--- src/rtl/fetch_unit.sv ---
// fetch_unit: instruction-fetch stage (PC register, next-PC selection,
// blocking instruction-memory handshake, IF/ID pipeline buffer).
// Handles ID stall, EX redirect with flush, memory wait states, a one-entry
// hold buffer for responses landing during a stall, and squashing of a fetch
// that is still in flight when a redirect arrives.
//
// Ports:
//   clk, reset          rising-edge clock, asynchronous active-high reset
//   stall               ID cannot accept; IF/ID holds
//   redirect/_pc        taken branch or jump target from EX
//   inst_read/_addr     instruction-memory request (address stable until resp)
//   inst_rdata/_resp    instruction-memory response, one cycle per request
//   if_id_pc/_inst/_valid  IF/ID buffer
//
// Optional (define FETCH_PERF_CNT_EN): perf_fetched, perf_squashed, perf_wait.
module fetch_unit #(
    parameter int unsigned     XLEN     = 32,
    parameter logic [XLEN-1:0] RESET_PC = XLEN'(32'h0000_0060),
    parameter int unsigned     PC_STEP  = 4
) (
    input  logic            clk,
    input  logic            reset,
    input  logic            stall,
    input  logic            redirect,
    input  logic [XLEN-1:0] redirect_pc,
    output logic            inst_read,
    output logic [XLEN-1:0] inst_addr,
    input  logic [XLEN-1:0] inst_rdata,
    input  logic            inst_resp,
    output logic [XLEN-1:0] if_id_pc,
    output logic [XLEN-1:0] if_id_inst,
    output logic            if_id_valid
`ifdef FETCH_PERF_CNT_EN
    ,
    output logic [31:0]     perf_fetched,
    output logic [31:0]     perf_squashed,
    output logic [31:0]     perf_wait
`endif
);

    typedef enum logic [1:0] {
        S_FETCH  = 2'd0,
        S_HOLD   = 2'd1,
        S_SQUASH = 2'd2
    } state_e;

    state_e          state_q, state_d;
    logic [XLEN-1:0] pc_q, pc_d;
    logic [XLEN-1:0] sq_addr_q, sq_addr_d;
    logic [XLEN-1:0] hold_pc_q, hold_pc_d;
    logic [XLEN-1:0] hold_inst_q, hold_inst_d;
    logic [XLEN-1:0] if_id_pc_q, if_id_pc_d;
    logic [XLEN-1:0] if_id_inst_q, if_id_inst_d;
    logic            if_id_valid_q, if_id_valid_d;

    logic [XLEN-1:0] redir_pc;
    logic [XLEN-1:0] pc_inc;

    assign redir_pc = {redirect_pc[XLEN-1:2], 2'b00};
    assign pc_inc   = pc_q + XLEN'(PC_STEP);

    // State register
    always_ff @(posedge clk or posedge reset) begin
        if (reset) state_q <= S_FETCH;
        else       state_q <= state_d;
    end

    // Next-state logic
    always_comb begin
        state_d = state_q;
        case (state_q)
            S_FETCH: begin
                if (redirect)                state_d = inst_resp ? S_FETCH : S_SQUASH;
                else if (inst_resp && stall) state_d = S_HOLD;
            end
            S_HOLD: begin
                if (redirect || !stall) state_d = S_FETCH;
            end
            S_SQUASH: begin
                // An in-flight response retires the squash; a concurrent
                // redirect only retargets pc.
                if (inst_resp) state_d = S_FETCH;
            end
            default: state_d = S_FETCH;
        endcase
    end

    // Memory request outputs; SQUASH keeps the abandoned address on the bus
    // so the request stays stable until its response returns.
    always_comb begin
        inst_read = !reset && (state_q != S_HOLD);
        inst_addr = (state_q == S_SQUASH) ? sq_addr_q : pc_q;
    end

    // Datapath next-state
    always_comb begin
        pc_d          = pc_q;
        sq_addr_d     = sq_addr_q;
        hold_pc_d     = hold_pc_q;
        hold_inst_d   = hold_inst_q;
        if_id_pc_d    = if_id_pc_q;
        if_id_inst_d  = if_id_inst_q;
        if_id_valid_d = if_id_valid_q;
        case (state_q)
            S_FETCH: begin
                if (redirect) begin
                    pc_d          = redir_pc;
                    if_id_valid_d = 1'b0;
                    if (!inst_resp) sq_addr_d = pc_q;
                end else if (inst_resp) begin
                    pc_d = pc_inc;
                    if (!stall) begin
                        if_id_pc_d    = pc_q;
                        if_id_inst_d  = inst_rdata;
                        if_id_valid_d = 1'b1;
                    end else begin
                        hold_pc_d   = pc_q;
                        hold_inst_d = inst_rdata;
                    end
                end else if (!stall) begin
                    if_id_valid_d = 1'b0;
                end
            end
            S_HOLD: begin
                if (redirect) begin
                    pc_d          = redir_pc;
                    if_id_valid_d = 1'b0;
                end else if (!stall) begin
                    if_id_pc_d    = hold_pc_q;
                    if_id_inst_d  = hold_inst_q;
                    if_id_valid_d = 1'b1;
                end
            end
            S_SQUASH: begin
                if (redirect)           pc_d          = redir_pc;
                if (redirect || !stall) if_id_valid_d = 1'b0;
            end
            default: ;
        endcase
    end

    // Datapath registers
    always_ff @(posedge clk or posedge reset) begin
        if (reset) begin
            pc_q          <= RESET_PC;
            sq_addr_q     <= '0;
            hold_pc_q     <= '0;
            hold_inst_q   <= '0;
            if_id_pc_q    <= '0;
            if_id_inst_q  <= '0;
            if_id_valid_q <= 1'b0;
        end else begin
            pc_q          <= pc_d;
            sq_addr_q     <= sq_addr_d;
            hold_pc_q     <= hold_pc_d;
            hold_inst_q   <= hold_inst_d;
            if_id_pc_q    <= if_id_pc_d;
            if_id_inst_q  <= if_id_inst_d;
            if_id_valid_q <= if_id_valid_d;
        end
    end

    assign if_id_pc    = if_id_pc_q;
    assign if_id_inst  = if_id_inst_q;
    assign if_id_valid = if_id_valid_q;

`ifdef FETCH_PERF_CNT_EN
    logic        fetched_c, squashed_c, wait_c;
    logic [31:0] perf_fetched_q, perf_squashed_q, perf_wait_q;

    // Event strobes mirroring the datapath decisions above
    always_comb begin
        fetched_c  = !redirect && !stall &&
                     (((state_q == S_FETCH) && inst_resp) || (state_q == S_HOLD));
        squashed_c = ((state_q == S_FETCH)  && redirect && inst_resp) ||
                     ((state_q == S_HOLD)   && redirect) ||
                     ((state_q == S_SQUASH) && inst_resp);
        wait_c     = inst_read && !inst_resp;
    end

    always_ff @(posedge clk or posedge reset) begin
        if (reset) begin
            perf_fetched_q  <= '0;
            perf_squashed_q <= '0;
            perf_wait_q     <= '0;
        end else begin
            perf_fetched_q  <= perf_fetched_q  + 32'(fetched_c);
            perf_squashed_q <= perf_squashed_q + 32'(squashed_c);
            perf_wait_q     <= perf_wait_q     + 32'(wait_c);
        end
    end

    assign perf_fetched  = perf_fetched_q;
    assign perf_squashed = perf_squashed_q;
    assign perf_wait     = perf_wait_q;
`endif

endmodule

--- config.mk ---
export PLATFORM = asap7
export DESIGN_NAME = fetch_unit
export DESIGN_NICKNAME = d
export VERILOG_FILES = /design/src/rtl/fetch_unit.sv
export SDC_FILE = /design/constraint.sdc
export NUM_CORES = 1
export LEC_CHECK = 0
export CORE_MARGIN = 0.75
export CORE_UTILIZATION = 55
export CORNER = BC
export DETAILED_ROUTE_END_ITERATION = 6
export DONT_BUFFER_PORTS = 1
export HOLD_SLACK_MARGIN = 10.0
export PLACE_DENSITY = 0.73
export SYNTH_ARGS = -nofsm -noshare
export SYNTH_HDL_FRONTEND = slang
export SYNTH_SLANG_ARGS = --single-unit
export TNS_END_PERCENT = 10
--- constraint.sdc ---
# times in ps, capacitances in fF
create_clock -name clk -period 790 [get_ports clk]
set_input_delay 158 -clock clk [delete_from_list [all_inputs] [get_ports clk]]
set_output_delay 158 -clock clk [all_outputs]
set_load 2 [all_outputs]
[Word-level counts from Yosys, hierarchy flattened]
Cells that the tools add are included.
Cells by class
  add/sub/neg operators: 1
  equal/unequal tests: 15
  mux-type cells: 30
  bitwise logic cells: 2
  reductions and logical operators: 16
Operator list (count)
  2-to-1 mux 32 bit: 14
  one-hot mux 32 bit (2 select lines): 3
  adder 32 x 3 -> 32 bit, second input constant: 1
  inequality test 2 bit, second input constant: 8
  AND reduction 3 bit: 4
  2-to-1 mux 2 bit: 5
  2-to-1 mux 1 bit: 6
  inequality test 3 bit, second input constant: 2
  one-hot mux 2 bit (3 select lines): 1
  AND reduction 6 bit: 1
  inequality test 2 x 1 -> 1 bit, second input constant: 2
  inequality test 4 bit, second input constant: 1
  AND reduction 4 bit: 1
  nonzero test 2 bit: 2
  one-hot mux 1 bit (3 select lines): 1
  nonzero test 3 bit: 1
  == test 2 x 1 -> 1 bit, second input constant: 1
  == test 2 bit, second input constant: 1
  logical AND 1 bit: 2
  zero test 1 bit: 2
  zero test 2 bit: 1
  NOT 1 bit: 2
  OR reduction 2 bit: 1
  logical OR 1 bit: 1
Word-level totals
  register bits: 195
  input bits: 69
  output and inout bits: 98
  logic and storage cells: 72

[Depth between registers and ports, before layout]
Gate-level depths: netlist of run 1.
  depth after elaboration: 4
  gate-level depth with buffers: 8
  mapped depth without buffers: 5

[Worst setup path after synthesis of run 1]
No wires, ideal clock.
  path type: input -> output
  start: input port reset
  end: output port inst_read
  data arrival time: 611.1 ps
  required time: 632.0 ps
  path slack: 20.9 ps
  stages: 2
  path buffers: 0
  cells stage by stage: INVx1 AND2x2
On the way
  longest elaborated chain between the ends: 2
RTL lines
  from (decl): line 22  | input logic reset,
  zero test 1 bit (no source line)
  logical AND 1 bit: line 91  | inst_read = !reset && (state_q != S_HOLD);
  to (decl): line 26  | output logic inst_read,
Every way passes these cells.

[Final worst setup path of run 1]
  start: register state_q[1]
  end: output port inst_addr[30]
On the way
  longest elaborated chain between the ends: 2
RTL lines
  from (decl): line 47  | state_e state_q, state_d;
  from (signal assigned): line 65  | else state_q <= state_d;
  == test 2 bit: line 92  | inst_addr = (state_q == S_SQUASH) ? sq_addr_q : pc_q;
  2-to-1 mux 32 bit: line 92
  to (decl): line 27  | output logic [XLEN-1:0] inst_addr,
Every way passes these cells.

==> reports/qor_table.md, run 1 <==
| Parameter | This run |
|---|---|
| Total routing usage reported by global routing | 11.1% |
| First-pass GRT wire length | 4580 um |
| Sequential cell area | 70.9 um2 |
| Number of synthesized register bits | 187 |
| Max_slew headroom | 22.3% |
| Post-DR wirelength/cell | 2.30 um |
| Endpoints failing setup | 0 |
| Pwr/cell area | 6840 nW/um2 |
| Vertical die dimension | 17.7 um |
| Number of buffers inserted for hold repair after clock tree synthesis | 0 |
| Worst skew pair latency | 67 ps |
| Pin count of the biggest net entering global routing | 73 |
| Max Clock Skew | 7.25 ps |
| Switching share of total power | 34.0% |
| Total setup buffers inserted after CTS | 0 |
| Multi-input gate area | 61.8 um2 |
| Final clock period utilization by the worst path | 72.6% |
| Total power of the final layout | 1.07 mW |
| Nature of the critical path startpoint | flop |
| Kind of end point of the critical path | output port |
| Sequential cell fraction of total power | 47.7% |
| Endpoint arrival time on the critical path | 415 ps |
| Achievable frequency | 1740 MHz |
| CP cell instances | INVx1 > NAND2x1 > BUFx3 > OA21x2 |
| Number of placement rows | 59 |
| Port buffer count | 0 |
| Via count of the first global-routing pass | 8534 |
| Detailed placer's ending HPWL | 1840 um |
| Syn Inst Count | 1001 |
| Clock Power Share | 28.7% |
| TritonCTS clock tree | done |
| Reported net switching power | 0.363 mW |
| Filler cell count in the final layout | 1372 |
| Die Outline Area | 314 um2 |
| Final Hold Fails | 0 |
| Clk pin slew, worst setup/hold paths | 15 ps |
| Final net count | 1186 |
| Initial core utilization | 56.1% |
| Fraction of power consumed by combinational cells | 23.7% |
| Post-synthesis sequential area ratio | 48.9% |
| Final Util | 60.6% |
| Final-report max-slew violation count | 0 |
| I/O pin count | 167 |
| Largest vdd supply drop | 2510 uV |
| Chip width | 17.7 um |
| Resized Gates After CTS | 0 |
| H-Tree Level Count | 4 |
| Cell-internal power | 0.705 mW |
| Number of maximum-capacitance violations | 0 |
| Worst Hold Slack | 39.1 ps |
| Worst-path cell with the longest stage delay | NAND2x1 |
| Leak | 74.3 nW |
| Run status | complete, no violations |
| GP Congestion | 0.554 |
| Routed length on M2 | 1070 um |
| Synthesis warning total | 1 |
| Critical path class | reg -> out |
| Antenna diode count | 0 |
| Slew at the pin with the worst max-slew slack | 249 ps |
| Vias per std cell | 7.61 |
| Library cells used by synthesis | 32 |
| Unrepaired setup endpoints after global routing | no |
| Worst min-delay path class | reg -> reg |
| Post-route non-filler standard cell count | 1248 |
| Wire length after detailed routing | 2870 um |
| Global-route congestion overflow total | 0 |
| Routed wire length on M4 | 361 um |
| Cell chosen for the clock root | BUFx4 |
| Number of routed nets with antenna violations | 0 |
| Share of cells above drive strength 1 | 21.7% |
| Total DRC errors in the routed layout | 0 |
| M3 wirelength from detailed routing | 1340 um |
| Core footprint | 258 um2 |
| Drt initial violations | 236 |
| TritonCTS Sinks | 187 |
| Detailed Routing Iterations Pass 1 | 4 |
| Cell area after technology mapping | 145 um2 |
| Synth-to-layout area growth | 7.92% |
| Final min period | 573 ps |
| Slowest cell delay on critical path | 110 ps |
| Via total after detailed routing | 9495 |
| Sum Neg Setup Slack | 0 ps |
| CTS Buf Count | 17 |
| Mean area per synthesized cell | 0.145 um2 |
| Data required, critical path | 632 ps |
| Longest Clk Path Bufs | 2 |
| Placed Cells | 1216 |
| Largest fanout of any net on the critical path | 33 |
==> placed cells by master (no fill, tap or decap), drive strengths merged, types with 5 or more instances in the layout <==
cell       synthesis  layout
OAI21             22      22
OR2               12      12
AOI21             93      93
TIEHI              1     187
OAI22              6       6
AO21              50      50
NAND2            131     131
OR3               29      29
AND2              34      34
AND3              33      33
OA211             71      71
BUF              100      28
OR4               14      14
OR5                8       8
OA21              79      79
AOI22             13      13
DFFASRHQN        187     187
INV              106     113
CKINVDC            0       5
==> registers in the layout, summed over array words and instances (netlist names) <==
name	count
hold_pc_q	30
sq_addr_q	30
pc_q	30
state_q	2
if_id_pc	30
if_id_inst	32
if_id_valid	1
hold_inst_q	32
==> power groups by stage <==
stage	Combinational, mW	Sequential (mW)	Clock [mW]
after floorplan	0.262	0.495	0
after global placement	0.251	0.517	0
after detailed placement	0.253	0.518	0
after CTS	0.254	0.510	0.309
after global routing	0.267	0.515	0.320
final	0.253	0.509	0.306
==> per-layer routing <==
| metal | global-route usage [%] | vias to the layer above | share of wire, % |
|---|---|---|---|
| M7 | 0 | - | 0 |
| M6 | 0 | 0 | 0 |
| M5 | 2.99 | 0 | 3.6 |
| M4 | 4.60 | 99 | 13 |
| M3 | 21.0 | 649 | 47 |
| M2 | 26.6 | 5344 | 37 |
| M1 | - | 3403 | - |
==> kinds of logic after synthesis <==
kind of cell | after synthesis | synth area share (%)
simple gates | 268 | 16.6
flops | 187 | 48.9
compound gates | 338 | 25.8
buf+inv | 206 | 8.52
other cells | 2 | 0.0604
==> cells in the mapped netlist <==
cell type	number	area share [%]
DFFASRHQNx1	187	49
NAND2x1	131	7.9
INVx1	106	3.2
AOI21x1	93	7.5
BUFx2	90	4.5
OA21x2	79	5.6
OA211x2	71	5.7
AO21x1	50	3.0
AND2x2	34	2.1
AND3x1	33	2.0
OR3x1	29	1.8
OAI21x1	22	1.8
AOI22x1	13	1.3
OR4x1	13	0.92
OR2x2	12	0.72
OR5x1	8	0.64
OAI22x1	6	0.60
BUFx3	4	0.24
BUFx4f	3	0.24
BUFx6f	3	0.30
AO32x1	2	0.16
NOR2x1	2	0.12
AND4x1	1	0.070
AND4x2	1	0.081
AND5x1	1	0.081
AO22x1	1	0.091
NOR2x2	1	0.10
NOR3x1	1	0.11
OA22x2	1	0.10
OR4x2	1	0.081
TIEHIx1	1	0.030
TIELOx1	1	0.030
==> metrics by stage <==
stage / instance area [um2] / worst slack (ps)
finish: 156 / 217
global route: 156 / 199
CTS: 156 / 216
detailed placement: 150 / 284
global placement: 150 / 286
floorplan: 153 / 20.9
==> worst max-delay path, delay by kind of cell, from the launching register on <==
kind,cells,cell delay [ps]
buffers and inverters,2,137
AND/OR/NAND/NOR,1,110
flip-flops,1,70
AO/OA/AOI/OAI,1,26
==> worst paths after layout <==
kind | startpoint | end | slack, ps | cells after the start
setup / recovery | state_q[1]$_DFFE_PP0P_ | inst_addr[30] | 217 | 4
hold / removal | if_id_inst[20]$_DFFE_PP0P_ | if_id_inst[20]$_DFFE_PP0P_ | 39 | 1
setup reg to reg | state_q[0]$_DFFE_PP0P_ | if_id_pc[13]$_DFFE_PP0P_ | 406 | 6
hold reg to reg | if_id_inst[20]$_DFFE_PP0P_ | if_id_inst[20]$_DFFE_PP0P_ | 39 | 1
max in group asynchronous | reset | pc_q[5]$_DFFE_PP1P_ | 558 | 2
min in group asynchronous | reset | hold_inst_q[28]$_DFFE_PP0P_ | 100 | 1
==> area by class of cell <==
cell class                      instances  share of cell area (%)
Tie cell                              191                    5.35
Sequential cell                       187                    45.4
Multi-Input combinational cell        606                    39.6
Timing Repair Buffer                    8                   0.485
Tap cell                              118                    2.20
Inverter                              106                    2.99
Clock inverter                         12                    1.55
Clock buffer                           20                    2.53
Power figures use the tool's default switching activity.
==> run 2, diff against run 1 <==
==> constraint.sdc (replaced) <==
# times in ps, capacitances in fF
create_clock -name clk -period 575 [get_ports clk]
set_input_delay 115 -clock clk [delete_from_list [all_inputs] [get_ports clk]]
set_output_delay 115 -clock clk [all_outputs]
set_load 2 [all_outputs]
==> run 2 against run 1 <==
Effect of this change:
- first-iteration DRC count rose by 19%
- routed wire length fell by 0.56%
- register-to-register slack got worse by 200 ps
- largest cell class unchanged
- global-route usage fell by 0.11 points
- cell area rose by 0.43%
- non-clock buffer count did not move
- setup slack got worse by 51 ps
==> reports/qor_table.md, run 2 (synthesis gave the netlist of run 1 again) <==
| Parameter | This run | vs previous |
|---|---|---|
| Share of cells above drive strength 1 | 21.7% | unchanged |
| Worst skew pair latency | 66 ps | about the same |
| Resized Gates After CTS | 0 | unchanged |
| Wire length after detailed routing | 2860 um | -0.56% |
| Routed length on M2 | 1030 um | -3.8% |
| Chip width | 17.7 um | unchanged |
| H-Tree Level Count | 4 | unchanged |
| Number of placement rows | 59 | unchanged |
| Largest fanout of any net on the critical path | 37 | +12% |
| GP Congestion | 0.564 | +1.8% |
| Slew at the pin with the worst max-slew slack | 311 ps | +62.1 ps |
| Die Outline Area | 314 um2 | unchanged |
| I/O pin count | 167 | unchanged |
| Total setup buffers inserted after CTS | 0 | unchanged |
| Detailed Routing Iterations Pass 1 | 4 | unchanged |
| Longest Clk Path Bufs | 2 | unchanged |
| Unrepaired setup endpoints after global routing | no |  |
| Critical path class | reg -> out |  |
| Leak | 74.3 nW | about the same |
| Endpoints failing setup | 0 | unchanged |
| Core footprint | 258 um2 | unchanged |
| Vertical die dimension | 17.7 um | unchanged |
| TritonCTS clock tree | done |  |
| Post-DR wirelength/cell | 2.29 um | -0.56% |
| Via count of the first global-routing pass | 8341 | -2.3% |
| Final-report max-slew violation count | 0 | unchanged |
| Total power of the final layout | 1.47 mW | +37% |
| First-pass GRT wire length | 4500 um | -1.7% |
| Drt initial violations | 282 | +19% |
| Sum Neg Setup Slack | 0 ps | unchanged |
| Total DRC errors in the routed layout | 0 | unchanged |
| Endpoint arrival time on the critical path | 294 ps | -121 ps |
| Global-route congestion overflow total | 0 | unchanged |
| Kind of end point of the critical path | output port |  |
| Final Hold Fails | 0 | unchanged |
| Synth-to-layout area growth | 8.39% |  |
| Placed Cells | 1216 | unchanged |
| Cell chosen for the clock root | BUFx4 |  |
| Worst-case setup margin in the final layout | 166 ps | -50.8 ps |
| Clk pin slew, worst setup/hold paths | 16 ps | about the same |
| Detailed placer's ending HPWL | 1820 um | -1.1% |
| Run status | complete, no violations |  |
| TritonCTS Sinks | 187 | unchanged |
| Final clock period utilization by the worst path | 71.2% |  |
| CTS Buf Count | 17 | unchanged |
| Total routing usage reported by global routing | 11.0% | -0.11 points |
| Nature of the critical path startpoint | flop |  |
| Pin count of the biggest net entering global routing | 114 | +56% |
| Commonest cells after routing, fill and taps aside | DFFASRHQNx1, TIEHIx1, NAND2x1, INVx1, AOI21x1 |  |
| Pwr/cell area | 9340 nW/um2 | +37% |
| M3 wirelength from detailed routing | 1320 um | -1.9% |
| Final min period | 409 ps |  |
| Antenna diode count | 0 | unchanged |
| Placement-stage worst setup slack | 240 ps | -44.1 ps |
| Post-route non-filler standard cell count | 1248 | unchanged |
| Achievable frequency | 2440 MHz |  |
| Vias per std cell | 7.74 | +1.7% |
| Final net count | 1186 | unchanged |
| Routed wire length on M4 | 400 um | +11% |
| Max Clock Skew | 5.79 ps | -1.46 ps |
| Number of buffers inserted for hold repair after clock tree synthesis | 0 | unchanged |
| Worst min-delay path class | reg -> reg |  |
| Initial core utilization | 56.1% | unchanged |
| Port buffer count | 0 | unchanged |
| Data required, critical path | 460 ps | -172 ps |
| Largest vdd supply drop | 3270 uV | +30% |
| Via total after detailed routing | 9660 | +1.7% |
| Max_slew headroom | 2.87% | -19 points |
| Number of maximum-capacitance violations | 0 | unchanged |
| Number of routed nets with antenna violations | 0 | unchanged |
run 2: final cells by class:
type                            count  area (um2)
Sequential cell                   187        70.9
Clock buffer                       18        3.60
Timing Repair Buffer                8       0.758
Inverter                          106        4.68
Fill cell                        1369         101
Multi-Input combinational cell    606        61.8
Clock inverter                     14        3.43
Tap cell                          118        3.44
Tie cell                          191        8.35
run 2: worst paths after layout:
check / cells past startpoint / start / slack (ps) / end
worst max-delay path: 4 / state_q[0]$_DFFE_PP0P_ / 166 / inst_addr[28]
worst min-delay path: 1 / if_id_inst[27]$_DFFE_PP0P_ / 39 / if_id_inst[27]$_DFFE_PP0P_
worst max register to register: 6 / state_q[0]$_DFFE_PP0P_ / 204 / if_id_pc[23]$_DFFE_PP0P_
worst min register to register: 1 / if_id_inst[27]$_DFFE_PP0P_ / 39 / if_id_inst[27]$_DFFE_PP0P_
max in group asynchronous: 2 / reset / 358 / pc_q[6]$_DFFE_PP1P_
min in group asynchronous: 1 / reset / 41 / if_id_inst[28]$_DFFE_PP0P_
run 2: critical path, stage by stage, from the launching register on:
cell and delay (ps):
DFFASRHQNx1 39, BUFx3 33, NAND2x1 79, BUFx3 44
AOI21x1 16
run 2: per-layer routing:
metal | track usage, % | vias to the layer above | part of all wire [%]
M1 | - | 3403 | -
M2 | 25.8 | 5433 | 36
M3 | 20.5 | 714 | 46
M4 | 5.35 | 110 | 14
M5 | 3.17 | 0 | 4.0
M6 | 0 | 0 | 0
M7 | 0 | - | 0
run 2: stage by stage:
step                      hold slack (ps)  area, um2  utilization [%]
after floorplan                      37.7        153                -
after global placement               38.8        150             58.1
after detailed placement             39.2        150             58.1
after CTS                            39.5        157             60.8
after global routing                 40.0        157             60.8
final                                39.1        157             60.8
run 2: report_power, final:
group	internal, mW	switching, mW	leakage, nW
sequential	0.604	0.0961	22.8
combinational	0.155	0.193	46.7
clock	0.199	0.219	4.82
==> run 3, diff against run 2 <==
--- a/config.mk
+++ b/config.mk
@@ -11,7 +11,7 @@
 export DETAILED_ROUTE_END_ITERATION = 6
 export DONT_BUFFER_PORTS = 1
 export HOLD_SLACK_MARGIN = 10.0
-export PLACE_DENSITY = 0.73
+export PLACE_DENSITY = 0.76
 export SYNTH_ARGS = -nofsm -noshare
 export SYNTH_HDL_FRONTEND = slang
 export SYNTH_SLANG_ARGS = --single-unit
==> constraint.sdc (replaced) <==
# times in ps, capacitances in fF
create_clock -name clk -period 340 [get_ports clk]
set_input_delay 68 -clock clk [delete_from_list [all_inputs] [get_ports clk]]
set_output_delay 68 -clock clk [all_outputs]
set_load 2 [all_outputs]
==> run 3 against run 2 <==
Effect of this change:
- sequential power grew 67%
- die area unchanged
- cell area rose by 3.0%
- largest power group unchanged
==> reports/qor_table.md, run 3 (synthesis gave the netlist of run 1 again) <==
| Parameter | This run | vs previous |
|---|---|---|
| Placed Cells | 1233 | +1.4% |
| Final min period | 329 ps |  |
| Sum Neg Setup Slack | 0 ps | unchanged |
| Largest vdd supply drop | 5500 uV | +68% |
| Slowest cell delay on critical path | 70 ps | -8 ps |
| Via total after detailed routing | 9899 | +2.5% |
| Synth-to-layout area growth | 11.7% |  |
| Critical path class | reg -> out |  |
| Antenna diode count | 0 | unchanged |
| Vertical die dimension | 17.7 um | unchanged |
| Slew at the pin with the worst max-slew slack | 163 ps | -147 ps |
| Kind of end point of the critical path | output port |  |
| Commonest cells after routing, fill and taps aside | DFFASRHQNx1, TIEHIx1, NAND2x1, INVx1, AOI21x1 |  |
| Achievable frequency | 3040 MHz |  |
| Final net count | 1253 | +5.6% |
| Unrepaired setup endpoints after global routing | no |  |
| Number of routed nets with antenna violations | 0 | unchanged |
| Worst-path cell with the longest stage delay | DFFASRHQNx1 |  |
| Wire length after detailed routing | 2930 um | +2.6% |
| Die Outline Area | 314 um2 | unchanged |
| Max Clock Skew | 4.94 ps | -0.853 ps |
| Pin count of the biggest net entering global routing | 69 | -39% |
| Vias per std cell | 7.53 | -2.7% |
| CP cell instances | INVx1 > NAND2x2 > AND2x2 |  |
| Final-report max-slew violation count | 0 | unchanged |
| Run status | complete, no violations |  |
| Worst R2R Path Depth | 5 | -1 |
| H-Tree Level Count | 4 | unchanged |
| Final Hold Fails | 0 | unchanged |
| Number of maximum-capacitance violations | 0 | unchanged |
| TritonCTS Sinks | 187 | unchanged |
| GP Congestion | 0.557 | -1.2% |
| Core footprint | 258 um2 | unchanged |
| Detailed Routing Iterations Pass 1 | 4 | unchanged |
| Total routing usage reported by global routing | 11.3% | +0.27 points |
| Cell chosen for the clock root | BUFx4 |  |
| Detailed placer's ending HPWL | 1930 um | +6.4% |
| I/O pin count | 167 | unchanged |
| Largest fanout of any net on the critical path | 27 | -27% |
| Nature of the critical path startpoint | flop |  |
| Data required, critical path | 272 ps | -188 ps |
| Via count of the first global-routing pass | 8999 | +7.9% |
| First-pass GRT wire length | 4670 um | +3.8% |
| CTS Buf Count | 17 | unchanged |
| Chip width | 17.7 um | unchanged |
| Worst min-delay path class | in -> reg |  |
| Resized Gates After CTS | 0 | unchanged |
| Number of cells traversed by the worst hold path | 1 | unchanged |
| Longest Clk Path Bufs | 2 | unchanged |
| Global-route congestion overflow total | 0 | unchanged |
| Worst Hold Slack | 15.6 ps | -23.5 ps |
| Endpoint arrival time on the critical path | 261 ps | -33 ps |
| Share of cells above drive strength 1 | 26.1% | +4.4 points |
| Total DRC errors in the routed layout | 0 | unchanged |
| Port buffer count | 0 | unchanged |
| Leak | 78.6 nW | +5.8% |
| Max_slew headroom | 49.0% | +46 points |
| Final clock period utilization by the worst path | 96.8% |  |
| Initial core utilization | 56.1% | unchanged |
| Number of placement rows | 59 | unchanged |
| Post-DR wirelength/cell | 2.23 um | -2.6% |
| Drt initial violations | 251 | -11% |
| Clk pin slew, worst setup/hold paths | 14 ps | -2 ps |
| Worst skew pair latency | 64 ps | -2 ps |
| Post-route non-filler standard cell count | 1315 | +5.4% |
| Endpoints failing setup | 0 | unchanged |
| TritonCTS clock tree | done |  |
| Pwr/cell area | 15300 nW/um2 | +64% |
## run 3: changes by cell type in the layout (fill, tap and decap cells not counted)
cell,before,now
BUFx6f,1,8
CKINVDCx5p33,3,2
BUFx3,7,17
INVx3,2,3
BUFx12,1,0
CKINVDCx6p67,3,2
BUFx2,0,50
INVx4,1,2
CKINVDCx8,3,2
BUFx8,0,1
INVx5,3,4
## run 3: path summary, 6_finish.rpt
check,startpoint,end,slack [ps]
min,redirect,state_q[1]$_DFFE_PP0P_,16
min reg2reg,if_id_inst[9]$_DFFE_PP0P_,if_id_inst[9]$_DFFE_PP0P_,39
max in group asynchronous,reset,pc_q[5]$_DFFE_PP1P_,187
max reg2reg,state_q[0]$_DFFE_PP0P_,if_id_inst[29]$_DFFE_PP0P_,35
max,state_q[0]$_DFFE_PP0P_,inst_read,11
min in group asynchronous,reset,if_id_inst[26]$_DFFE_PP0P_,20
## run 3: timing repair
item | CTS | global route
hold endpoints to repair | 90 | 1
setup buffers | 0 | 0
hold buffers | 49 | 1
## run 3: per-layer routing
layer  track usage, %  wire length [um]  up-vias
M4               3.76               393      100
M2               26.9              1050     5505
M7                  0                 0        -
M1                  -                 -     3537
M6                  0                 0        0
M5               2.81                93        0
M3               22.3              1390      757
## run 3: area by class of cell
class	count	area, um2
repair buffers	75	6.30
tie cells	191	8.35
clock inverters	14	2.70
fillers	1334	96.3
clock buffers	18	3.54
inverters	106	4.68
well taps	118	3.44
multi-input cells	606	61.8
flip-flops and latches	187	70.9
## run 3: power by group
part | internal, mW | switching [mW] | total (mW)
logic | 0.275 | 0.350 | 0.625
registers | 1.02 | 0.148 | 1.17
clock network | 0.325 | 0.355 | 0.680
total | 1.62 | 0.853 | 2.47
## run 3: worst max-delay path: cells and delay by family, from the launching register on
kind	cells	cell delay, ps
buf+inv	1	35
simple gates	2	80
flops	1	70
## run 3: stage by stage
stage               instance area [um2]  worst slack [ps]  utilization [%]  power [mW]
global placement                    152              44.6             58.8        1.79
floorplan                           153              31.6                -        1.75
detailed placement                  152              44.1             58.8        1.80
finish                              162              11.0             62.7        2.47
global route                        162              3.70             62.7        2.55
CTS                                 162              12.8             62.6        2.48
